===== config.mk =====
export PLATFORM = ihp-sg13g2
export DESIGN_NAME = dic_ctrl
export DESIGN_NICKNAME = d
export VERILOG_FILES = /design/src/rtl/dic_pkg.sv /design/src/rtl/dic_digit_chk.sv /design/src/rtl/dic_ctrl.sv
export SDC_FILE = /design/constraint.sdc
export NUM_CORES = 1
export LEC_CHECK = 0
export ABC_CLOCK_PERIOD_IN_PS = 1300
export BUFFER_PORTS_ARGS = -buffer_cell sg13g2_buf_1
export CELL_PAD_IN_SITES_DETAIL_PLACEMENT = 0
export CELL_PAD_IN_SITES_GLOBAL_PLACEMENT = 1
export CORE_AREA = 18 18 81 84
export DETAILED_ROUTE_END_ITERATION = 8
export DIE_AREA = 0 0 99 102
export GPL_TIMING_DRIVEN = 0
export PLACE_DENSITY_LB_ADDON = 0.1
export SYNTH_ARGS = -nofsm -noshare
export SYNTH_HDL_FRONTEND = slang
export SYNTH_SLANG_ARGS = --single-unit

===== constraint.sdc =====
create_clock -name clk -period 1.3 [get_ports clk]
set_input_delay 0 -clock clk [delete_from_list [all_inputs] [get_ports clk]]
set_output_delay 0 -clock clk [all_outputs]
set_load 0.05 [all_outputs]

===== src/rtl/dic_pkg.sv =====
// Shared types and constants for the digital-clock key controller.
package dic_pkg;

  typedef enum logic [2:0] {
    ST_RUN   = 3'd0,
    ST_STOP  = 3'd1,
    ST_LD_MT = 3'd2,
    ST_LD_MO = 3'd3,
    ST_LD_ST = 3'd4,
    ST_LD_SO = 3'd5
  } dicState_t;

  localparam logic [7:0] KEY_R   = 8'h72;
  localparam logic [7:0] KEY_S   = 8'h73;
  localparam logic [7:0] KEY_N   = 8'h6E;
  localparam logic [7:0] KEY_L   = 8'h6C;
  localparam logic [7:0] KEY_ESC = 8'h1B;
  localparam logic [7:0] KEY_0   = 8'h30;

  localparam logic [3:0] MAX_MT = 4'd5;
  localparam logic [3:0] MAX_MO = 4'd9;
  localparam logic [3:0] MAX_ST = 4'd5;
  localparam logic [3:0] MAX_SO = 4'd9;

  function automatic logic [3:0] digitLimit(input dicState_t s);
    case (s)
      ST_LD_MT: digitLimit = MAX_MT;
      ST_LD_ST: digitLimit = MAX_ST;
      ST_LD_SO: digitLimit = MAX_SO;
      default:  digitLimit = MAX_MO;
    endcase
  endfunction

  function automatic logic isLoadState(input dicState_t s);
    isLoadState = (s == ST_LD_MT) || (s == ST_LD_MO) || (s == ST_LD_ST) || (s == ST_LD_SO);
  endfunction

endpackage


===== src/rtl/dic_digit_chk.sv =====
// Classifies an ASCII key as a decimal digit and range-checks it; purely combinational.
module dic_digit_chk
  import dic_pkg::*;
(
  input  logic [7:0] keyCode,
  input  logic [3:0] maxDigit,
  output logic       isDigit,
  output logic       inRange,
  output logic [3:0] digitVal
);

  logic [7:0] offset;

  // Codes below '0' wrap to large values, so one upper compare covers both ends.
  assign offset   = keyCode - KEY_0;
  assign isDigit  = (offset <= 8'd9);
  assign digitVal = offset[3:0];
  assign inRange  = isDigit && (digitVal <= maxDigit);

endmodule


===== src/rtl/dic_ctrl.sv =====
// Key-strobe FSM driving run/stop, LED digit select and the MM:SS digit-load strobes.
// All outputs registered, response one cycle after key_valid; no backpressure, one key per cycle at most.
module dic_ctrl
  import dic_pkg::*;
#(
  parameter bit RUN_AFTER_LOAD = 1'b1,
  parameter bit RUN_AT_RESET   = 1'b1
) (
  input  logic       clk,
  input  logic       rst_n,
  input  logic       key_valid,
  input  logic [7:0] key_code,
  output logic       dicRun,
  output logic       dicSelectLEDdisp,
  output logic       ldMtens,
  output logic       ldMones,
  output logic       ldStens,
  output logic       ldSones,
  output logic [3:0] ld_num,
  output logic       load_mode,
  output logic       err
);

  localparam dicState_t RESET_STATE = RUN_AT_RESET ? ST_RUN : ST_STOP;

  dicState_t  state, stateNext, exitState;
  logic       savedRun, savedRunNext;
  logic       selNext, errNext;
  logic [3:0] ldStbNext;
  logic [3:0] ldNumNext;
  logic       isDigit, inRange;
  logic [3:0] digitVal;

  dic_digit_chk uDigitChk (
    .keyCode  (key_code),
    .maxDigit (digitLimit(state)),
    .isDigit  (isDigit),
    .inRange  (inRange),
    .digitVal (digitVal)
  );

  always_ff @(posedge clk or negedge rst_n) begin
    if (!rst_n) begin
      state    <= RESET_STATE;
      savedRun <= RUN_AT_RESET;
    end else begin
      state    <= stateNext;
      savedRun <= savedRunNext;
    end
  end

  always_comb begin
    stateNext    = state;
    savedRunNext = savedRun;
    selNext      = 1'b0;
    errNext      = 1'b0;
    ldStbNext    = 4'b0000;
    ldNumNext    = ld_num;
    exitState    = RUN_AFTER_LOAD ? ST_RUN : (savedRun ? ST_RUN : ST_STOP);
    if (key_valid) begin
      case (state)
        ST_RUN, ST_STOP: begin
          case (key_code)
            KEY_R: stateNext = ST_RUN;
            KEY_S: stateNext = ST_STOP;
            KEY_N: selNext   = 1'b1;
            KEY_L: begin
              savedRunNext = (state == ST_RUN);
              stateNext    = ST_LD_MT;
            end
            default: ;
          endcase
        end
        default: begin
          if (key_code == KEY_ESC) begin
            stateNext = savedRun ? ST_RUN : ST_STOP;
          end else if (!inRange) begin
            errNext = 1'b1;
          end else begin
            ldNumNext = digitVal;
            case (state)
              ST_LD_MT: begin ldStbNext = 4'b1000; stateNext = ST_LD_MO; end
              ST_LD_MO: begin ldStbNext = 4'b0100; stateNext = ST_LD_ST; end
              ST_LD_ST: begin ldStbNext = 4'b0010; stateNext = ST_LD_SO; end
              default:  begin ldStbNext = 4'b0001; stateNext = exitState; end
            endcase
          end
        end
      endcase
    end
  end

  // Outputs follow the next state so they line up with the state they describe.
  always_ff @(posedge clk or negedge rst_n) begin
    if (!rst_n) begin
      dicRun           <= RUN_AT_RESET;
      dicSelectLEDdisp <= 1'b0;
      {ldMtens, ldMones, ldStens, ldSones} <= 4'b0000;
      ld_num           <= 4'd0;
      load_mode        <= 1'b0;
      err              <= 1'b0;
    end else begin
      dicRun           <= (stateNext == ST_RUN);
      dicSelectLEDdisp <= selNext;
      {ldMtens, ldMones, ldStens, ldSones} <= ldStbNext;
      ld_num           <= ldNumNext;
      load_mode        <= isLoadState(stateNext);
      err              <= errNext;
    end
  end

endmodule

# Yosys cells after proc, flatten, opt, wreduce, memory -nomap -nowiden
# Index checks and enable logic that the tools add are counted.
[totals]
regBits = 16
in_bits = 11
word_cells = 59
[op_classes]
n_addsub = 1
order_cmp = 2
eq_ne = 13
muxes = 20
bitwise = 2
n_reduce_logical = 10
[ops]
columns = ["op", "n"]
rows = [
  ["8-bit by 7-bit == test with 1-bit output, second input constant", 4],
  ["4-bit 2-to-1 mux", 5],
  ["3-bit case mux with 3 select lines", 2],
  ["3-bit by 2-bit == test with 1-bit output, second input constant", 4],
  ["3-bit 2-to-1 mux", 4],
  ["4-bit case mux with 3 select lines", 1],
  ["3-bit == test, second input constant", 3],
  ["8-bit by 5-bit == test with 1-bit output, second input constant", 1],
  ["8-bit by 4-bit <= comparator with 1-bit output, second input constant", 1],
  ["1-bit 2-to-1 mux", 8],
  ["8-bit by 6-bit subtractor with 8-bit output, second input constant", 1],
  ["3-bit logical NOT", 2],
  ["4-bit <= comparator", 1],
  ["4-bit AND reduction", 1],
  ["2-bit OR reduction", 2],
  ["3-bit by 1-bit == test with 1-bit output, second input constant", 1],
  ["1-bit logical OR", 3],
  ["3-bit AND reduction", 1],
  ["1-bit inverter", 2],
  ["1-bit logical AND", 1],
]

# Longest topological paths before layout
# Gate-level depths: netlist (run 1).
[depth]
word_depth = 13
depth_mapped = 7
ltp_nobuf = 6

# Hierarchy
# A second synthesis (run 1) with hierarchy kept.
[unflattened]
cells_unflattened = 101
hier_area_um2 = 1602.1
[by_module_without_submodules]
columns = ["mod", "instances", "cells_each", "area_per_inst_um2"]
rows = [
  ["dic_ctrl", 1, 82, 1438.8],
  ["dic_digit_chk", 1, 19, 163.3],
]

# Least setup slack after synthesis (run 1)
# No wires, ideal clock.
[synth_timing]
path_kind = "register -> register"
startpoint = "reg state[2]"
endpoint = "reg load_mode"
setup_ns = 0.123
arrival_time_ns = 1.013
path_slack_ns = 0.163
path_stages_with_launch = 8
n_path_buf = 1
synth_period_minus_slack_ns = 1.137
cell_sequence = "dfrbpq_1 or2_1 buf_1 nor4_1 and3_1 and3_1 or2_1 xor2_1"
[synth_between]
elab_chain_len = 13
[synth_rtl]
columns = ["item", "line_no", "rtl"]
rows = [
  ["start: declaration", "dic_ctrl.sv:26", "dicState_t state, stateNext, exitState;"],
  ["start signal: assignment", "dic_ctrl.sv:47", "state <= stateNext;"],
  ["3-bit == test or 3-bit by 2-bit == test with 1-bit output (tied branches)", "dic_pkg.sv:26, dic_ctrl.sv:81", ""],
  ["2-bit OR reduction (no source line)", "n/a", ""],
  ["4-bit 2-to-1 mux", "dic_pkg.sv:26", "case (s)"],
  ["4-bit <= comparator", "dic_digit_chk.sv:18", "assign inRange = isDigit && (digitVal <= maxDigit);"],
  ["1-bit logical AND", "dic_digit_chk.sv:18", ""],
  ["3-bit 2-to-1 mux", "dic_ctrl.sv:77", "end else if (!inRange) begin"],
  ["3-bit 2-to-1 mux", "dic_ctrl.sv:75", "if (key_code == KEY_ESC) begin"],
  ["3-bit 2-to-1 mux (*)", "dic_ctrl.sv:61", "case (state)"],
  ["3-bit 2-to-1 mux (*)", "dic_ctrl.sv:60", "if (key_valid) begin"],
  ["via stateNext[1]", "dic_ctrl.sv:26", ""],
  ["3-bit by 2-bit == test with 1-bit output", "dic_pkg.sv:35", "isLoadState = (s == ST_LD_MT) || (s == ST_LD_MO) || (s == ST_LD_ST) || (s == ST_LD_SO);"],
  ["1-bit logical OR (2 in series)", "dic_pkg.sv:35", ""],
  ["1-bit logical OR (*)", "dic_pkg.sv:35", ""],
  ["end signal: assignment", "dic_ctrl.sv:107", "load_mode <= isLoadState(stateNext);"],
  ["end: declaration", "dic_ctrl.sv:20", "output logic load_mode,"],
]
# The timed path passes the listed nets; every way through them passes the cells marked *.
# A chain may end at the register's enable or synchronous reset.

# Worst setup path in the final report (run 1)
# Ends and elaborated chain as after synthesis.

==> results of run 1 <==
worst paths after layout:
check / slack, ns / to / depth (start not counted) / start
max: 0.11 / load_mode$_DFF_PN0_ / 7 / state[2]$_DFF_PN0_
max reg2reg: 0.11 / load_mode$_DFF_PN0_ / 7 / state[2]$_DFF_PN0_
min: 0.03 / dicSelectLEDdisp$_DFF_PN0_ / 2 / key_code[1]
min in group asynchronous: 0.38 / state[1]$_DFF_PN0_ / 2 / rst_n
min reg2reg: 0.29 / ld_num[1]$_DFFE_PN0P_ / 2 / ld_num[1]$_DFFE_PN0P_
max in group asynchronous: 0.36 / dicRun$_DFF_PN1_ / 4 / rst_n
flip-flops by register name, indices dropped and copies added, names as in the netlist:
name / cells
dicRun: 1
dicSelectLEDdisp: 1
err: 1
ldMones: 1
ldMtens: 1
ldSones: 1
ldStens: 1
ld_num: 4
load_mode: 1
savedRun: 1
state: 3
cell type report:
cell class	instances	area (sq um)	area share, %
plain buffers	3	25.4	1.41
repair buffers	29	238	13.2
multi-input cells	61	671	37.2
inverters	7	38.1	2.11
clock buffers	5	45.4	2.51
flip-flops and latches	16	787	43.6
power by group:
| part | total, W | internal, W | switching (W) |
|---|---|---|---|
| combinational | 0.000225 | 0.0000743 | 0.000150 |
| clock | 0.000185 | 0.0000760 | 0.000109 |
| sequential | 0.000742 | 0.000724 | 0.0000171 |
| total | 0.00115 | 0.000875 | 0.000276 |
worst register-to-register path, stage by stage, from the launching register on:
cell and delay, ns:
dfrbpq_2 0.22, or2_1 0.11, buf_2 0.10, nor4_2 0.11, and3_1 0.16, and3_1 0.17, or2_1 0.11, xor2_1 0.09
cell families after synthesis:
family	share of synthesized area [%]
AND/OR/NAND/NOR	29.1
buffers and inverters	4.12
flip-flops	52.3
multiplexers	6.05
XOR/XNOR	1.94
AO/OA/AOI/OAI	6.54
layout by cell type (no fill, tap or decap), types with 4 or more instances in the layout:
cell	n
dfrbpq_1	14
and2_1	4
nor4_1	4
buf_1	26
buf_2	8
o21ai_1	6
nand2_1	4
mux2_1	5
nor3_1	4
nor2_1	7
inv_1	7
metal layers:
metal   share of wire (%)  routed length (microns)  GRT usage, %
Metal5                  0                        0             0
Metal3                 45                     1280          7.43
Metal2                 54                     1560          10.6
Metal4               0.73                       21             0
repair_timing:
action / 4_1_cts / 5_1_grt
setup buffers: 1 / 1
hold buffers: 1 / 1
gates resized for setup: 0 / 6
setup endpoints to repair: 4 / 7
pin swaps: 1 / 2
hold endpoints to repair: 1 / 1
metrics by stage:
step / cells / TNS (ns) / utilization [%]
2_1_floorplan: 87 / 0 / -
3_3_place_gp: 108 / -0.0821 / 41.2
3_5_place_dp: 112 / -0.299 / 41.9
4_1_cts: 119 / 0 / 43.8
5_1_grt: 121 / 0 / 45.0
6_report: 121 / 0 / 45.0
==> results.toml, run 1 <==
[run_status]
outcome = "finished, final reports clean"

[die]
die_area_sq_um = 10100
coreArea_sq_um = 4010
start_util_pct = 37.4
die_h_microns = 102
die_width_microns = 99
ios = 23
nWellTaps = 0
std_cell_rows = 17

[finish]
design_area_sq_um = 1810
diodes = 0
area_growth_pct = 20.5
drive_gt1_share_pct = 12.4
num-fill-cells = 253
fin_nets = 134

[power_and_ir_drop]
peakVddDrop_uv = 1990
powerDensity_nw_per_um2 = 638
finalPower_w = 0.00115
cellLeakagePower_nw = 143

[routing]
via_count = 717
drc_errors = 0
ant_nets = 0
drt_wl_total_microns = 2870
vias_per_cell = 5.93
drt_pre_antenna_iters = 4
wl_per_cell_microns = 23.7
drtIter0Drc = 26

[yosys]
ys_ff_latch = 16
synth_top_cell_by_area = "dfrbpq_1"
syn-cell-area_sq_um = 1500
yosysTopAreaCellShare_pct = 52.3
postSynthCellCount = 87
synth_warnings = 1
ys_top_cells_by_area = "dfrbpq_1 52%, mux2_1 6.1%, nor4_1 3.6%, o21ai_1 3.6%, nor2_1 3.4%"
synth_ff_type = "dfrbpq_1"
synth.distinct_cells = 27
synth_fp_nets = 98
yosys-top-cells-count = "16 x dfrbpq_1, 7 x inv_1, 7 x nor2_1, 6 x o21ai_1"
yosysMostFrequentCell = "dfrbpq_1"
syn_area_per_cell_sq_um = 17.2
ys_seq_area_share_pct = 52.3

[timing]
min_period_ns = 1.19
setup_slack_ns = 0.105
timing.hold.ws_ns = 0.0319
hold_viol = 0
tightest_slew_ns = 0.341
grt_setup_unrepaired = "false"
maxSlewViolCount = 0
drv_fanout = 0
slew_headroom_pct = 86.4
skew_ns = 0.00543
finalCritPeriodShare_pct = 91.9
fmax_ghz = 0.837
setup_violations = 0

[placement]
dpl_cell_area_sq_um = 1680
gp_congestion = 0.473
pre_cts_ws_ns = -0.0868
dp_hpwl_microns = 2310
io_buffers = 21

[clocking]
clk_latency_ns = 0.19
path_clk_slew_ns = 0.05
cts_max_level = 2
cts_sinks = 16
cts_buffers = 5
clock_path_buffers = 2
cts_root_buffer = "buf_2"
cts_tree = "done"

[setup_path]
cpPeakStageDelay_ns = 0.22
crit_path_end_kind = "register"
cp-start-kind = "register"
cpMaxStageDelayCell = "dfrbpq_2"
worstPathCellList = "or2_1 > buf_2 > nor4_2 > and3_1 > and3_1 > or2_1 > xor2_1"
path_class = "reg2reg"
cp.required_ns = 1.36
crit_family = "simple AND/OR/NAND/NOR gates"
path_max_fanout = 7
worstPathBufferInverterCount = 1
crit_arrival_ns = 1.26

[global_routing]
grt_first_pass_wirelength_microns = 4530
grt_pass1_vias = 717
grt_max_degree = 9
antenna_found_initial = 0
overflow = 0
track_usage_pct = 4.44

[job]
cap_violations = 0

[worst_hold_path]
hold_class = "in2reg"
Power figures use the tool's default switching activity.
==> run 2, diff against run 1 <==
--- a/config.mk
+++ b/config.mk
@@ -14,6 +14,7 @@
 export DIE_AREA = 0 0 99 102
 export GPL_TIMING_DRIVEN = 0
 export PLACE_DENSITY_LB_ADDON = 0.1
+export REMOVE_ABC_BUFFERS = 1
 export SYNTH_ARGS = -nofsm -noshare
 export SYNTH_HDL_FRONTEND = slang
 export SYNTH_SLANG_ARGS = --single-unit
==> run 2 against run 1 <==
Die area did not move. Combinational power decreased by 3%. Flip-flop and latch count unchanged. Total power shrank 0.95%. Clock power fell by 4%. Highest routed layer unchanged.
==> results.toml, run 2 (synthesis results as in run 1) <==
[run_status]
outcome = "finished, final reports clean"

[setup_path]
crit_arrival_ns = 1.26
cp-start-kind = "register"
crit_path_end_kind = "register"
reg2reg_slack_ns = 0.11
path_class = "reg2reg"
path_max_fanout = 7
worst_r2r_endpoint = "load_mode$_DFF_PN0_"
rr_startpoint = "state[2]$_DFF_PN0_"
cp.required_ns = 1.36
reg2reg_depth = 6

[finish]
num-fill-cells = 262
multi_input_area_sq_um = 662
design_area_sq_um = 1750
fin_nets = 130
area_growth_pct = 16.9
diodes = 0
top_regs = "ld_num: 4 flops, state: 3 flops"
layout_commonest_cell = "buf_1"
drive_gt1_share_pct = 11.1
top_register = "ld_num"
final_cell_mix = "26 x buf_1, 14 x dfrbpq_1, 7 x nor2_1, 7 x inv_1, 6 x o21ai_1"
largest_reg_flops = 4
regArea_sq_um = 787

[timing]
min_period_ns = 1.19
fmax_ghz = 0.837
grt_setup_unrepaired = "false"
hold_viol = 0
drv_fanout = 0
skew_ns = 0.00750
tightest_slew_ns = 0.298
setup_violations = 0
maxSlewViolCount = 0
finalCritPeriodShare_pct = 91.9
slew_headroom_pct = 88.1
tns_ns = 0

[placement]
dpl_cell_area_sq_um = 1660
io_buffers = 22
dp_hpwl_microns = 2240
gp_congestion = 0.485

[worst_hold_path]
whs_path_depth = 3
hold_class = "in2reg"
hp-start = "key_valid"
worstHoldEndpoint = "ldMones$_DFF_PN0_"

[global_routing]
grt_pass1_vias = 735
antenna_found_initial = 0
overflow = 0
track_usage_pct = 4.32
grt_first_pass_wirelength_microns = 4500
grt_max_degree = 9

[clocking]
cts_root_buffer = "buf_2"
cts_tree = "done"
path_clk_slew_ns = 0.05
cts_sinks = 16
clock_path_buffers = 2
clk_latency_ns = 0.18
cts_max_level = 2
cts_buffers = 5

[die]
die_width_microns = 99
start_util_pct = 37.4
std_cell_rows = 17
coreArea_sq_um = 4010
nWellTaps = 0
ios = 23
die_h_microns = 102
die_area_sq_um = 10100

[power_and_ir_drop]
peakVddDrop_uv = 4850
cellLeakagePower_nw = 145
powerDensity_nw_per_um2 = 650

[job]
cap_violations = 0

[routing]
drc_errors = 0
via_count = 691
drt_wl_total_microns = 2820
wl_metal2_microns = 1570
vias_per_cell = 5.91
dr_wl_metal3_microns = 1230
dr_wl_metal4_microns = 21
wl_per_cell_microns = 24.1
drt_pre_antenna_iters = 4
drtIter0Drc = 50
ant_nets = 0
[run 2: cell count changes in the layout (fill, tap and decap cells not counted), sizes merged]
cell,change
buf,-3
dlygate4sd3,-1
[run 2: final cells by class]
class / count / area share, %
Clock buffer: 5 / 2.59
Inverter: 7 / 2.17
Multi-Input combinational cell: 61 / 37.8
Sequential cell: 16 / 44.9
Timing Repair Buffer: 28 / 12.5
[run 2: through the flow]
step                      std cells  setup WS (ns)  utilization, %  total power [W]  hold WS [ns]
after floorplan                  84          0.193               -         0.000896        0.0738
after global placement          106        -0.0113            40.8         0.000957         0.225
after detailed placement        110       -0.00634            41.5         0.000964         0.213
after CTS                       116         0.0533            43.0          0.00114       0.00632
after global routing            117         0.0169            43.7          0.00119       0.00998
final                           117          0.106            43.7          0.00114        0.0256
[run 2: report_power, final]
part	switching [W]	internal [W]
logic	0.000150	0.0000687
clock network	0.000101	0.0000758
registers	0.0000186	0.000725
total	0.000270	0.000870
[run 2: worst max path at each step]
| stage | endpoint | slack, ns | from |
|---|---|---|---|
| after floorplan | ld_num[0]$_DFFE_PN0P_ | 0.19 | state[2]$_DFF_PN0_ |
| final | load_mode$_DFF_PN0_ | 0.11 | state[2]$_DFF_PN0_ |
| after global routing | load_mode$_DFF_PN0_ | 0.02 | state[2]$_DFF_PN0_ |
| after global placement | ld_num[0]$_DFFE_PN0P_ | -0.01 | state[2]$_DFF_PN0_ |
| after detailed placement | ld_num[3]$_DFFE_PN0P_ | -0.006 | state[0]$_DFF_PN0_ |
| after CTS | load_mode$_DFF_PN0_ | 0.05 | state[2]$_DFF_PN0_ |
[run 2: repair_timing]
item,CTS,global route
endpoints found under the hold margin,0,1
gates resized for setup,0,5
setup buffers,1,0
hold buffers,0,1
endpoints found under the setup margin,3,2
pin swaps,1,0
cloned,0,0
[run 2: critical path, cell delays in order (launching register included)]
cell and delay [ns]:
dfrbpq_2 0.22, or2_2 0.17, nor4_1 0.14, and3_2 0.19, and3_1 0.16, or2_1 0.10, xor2_1 0.09
[run 2: layer usage]
layer | GRT usage (%) | part of all wire, %
Metal2 | 10.6 | 56
Metal3 | 7.02 | 44
Metal4 | 0 | 0.74
Metal5 | 0 | 0
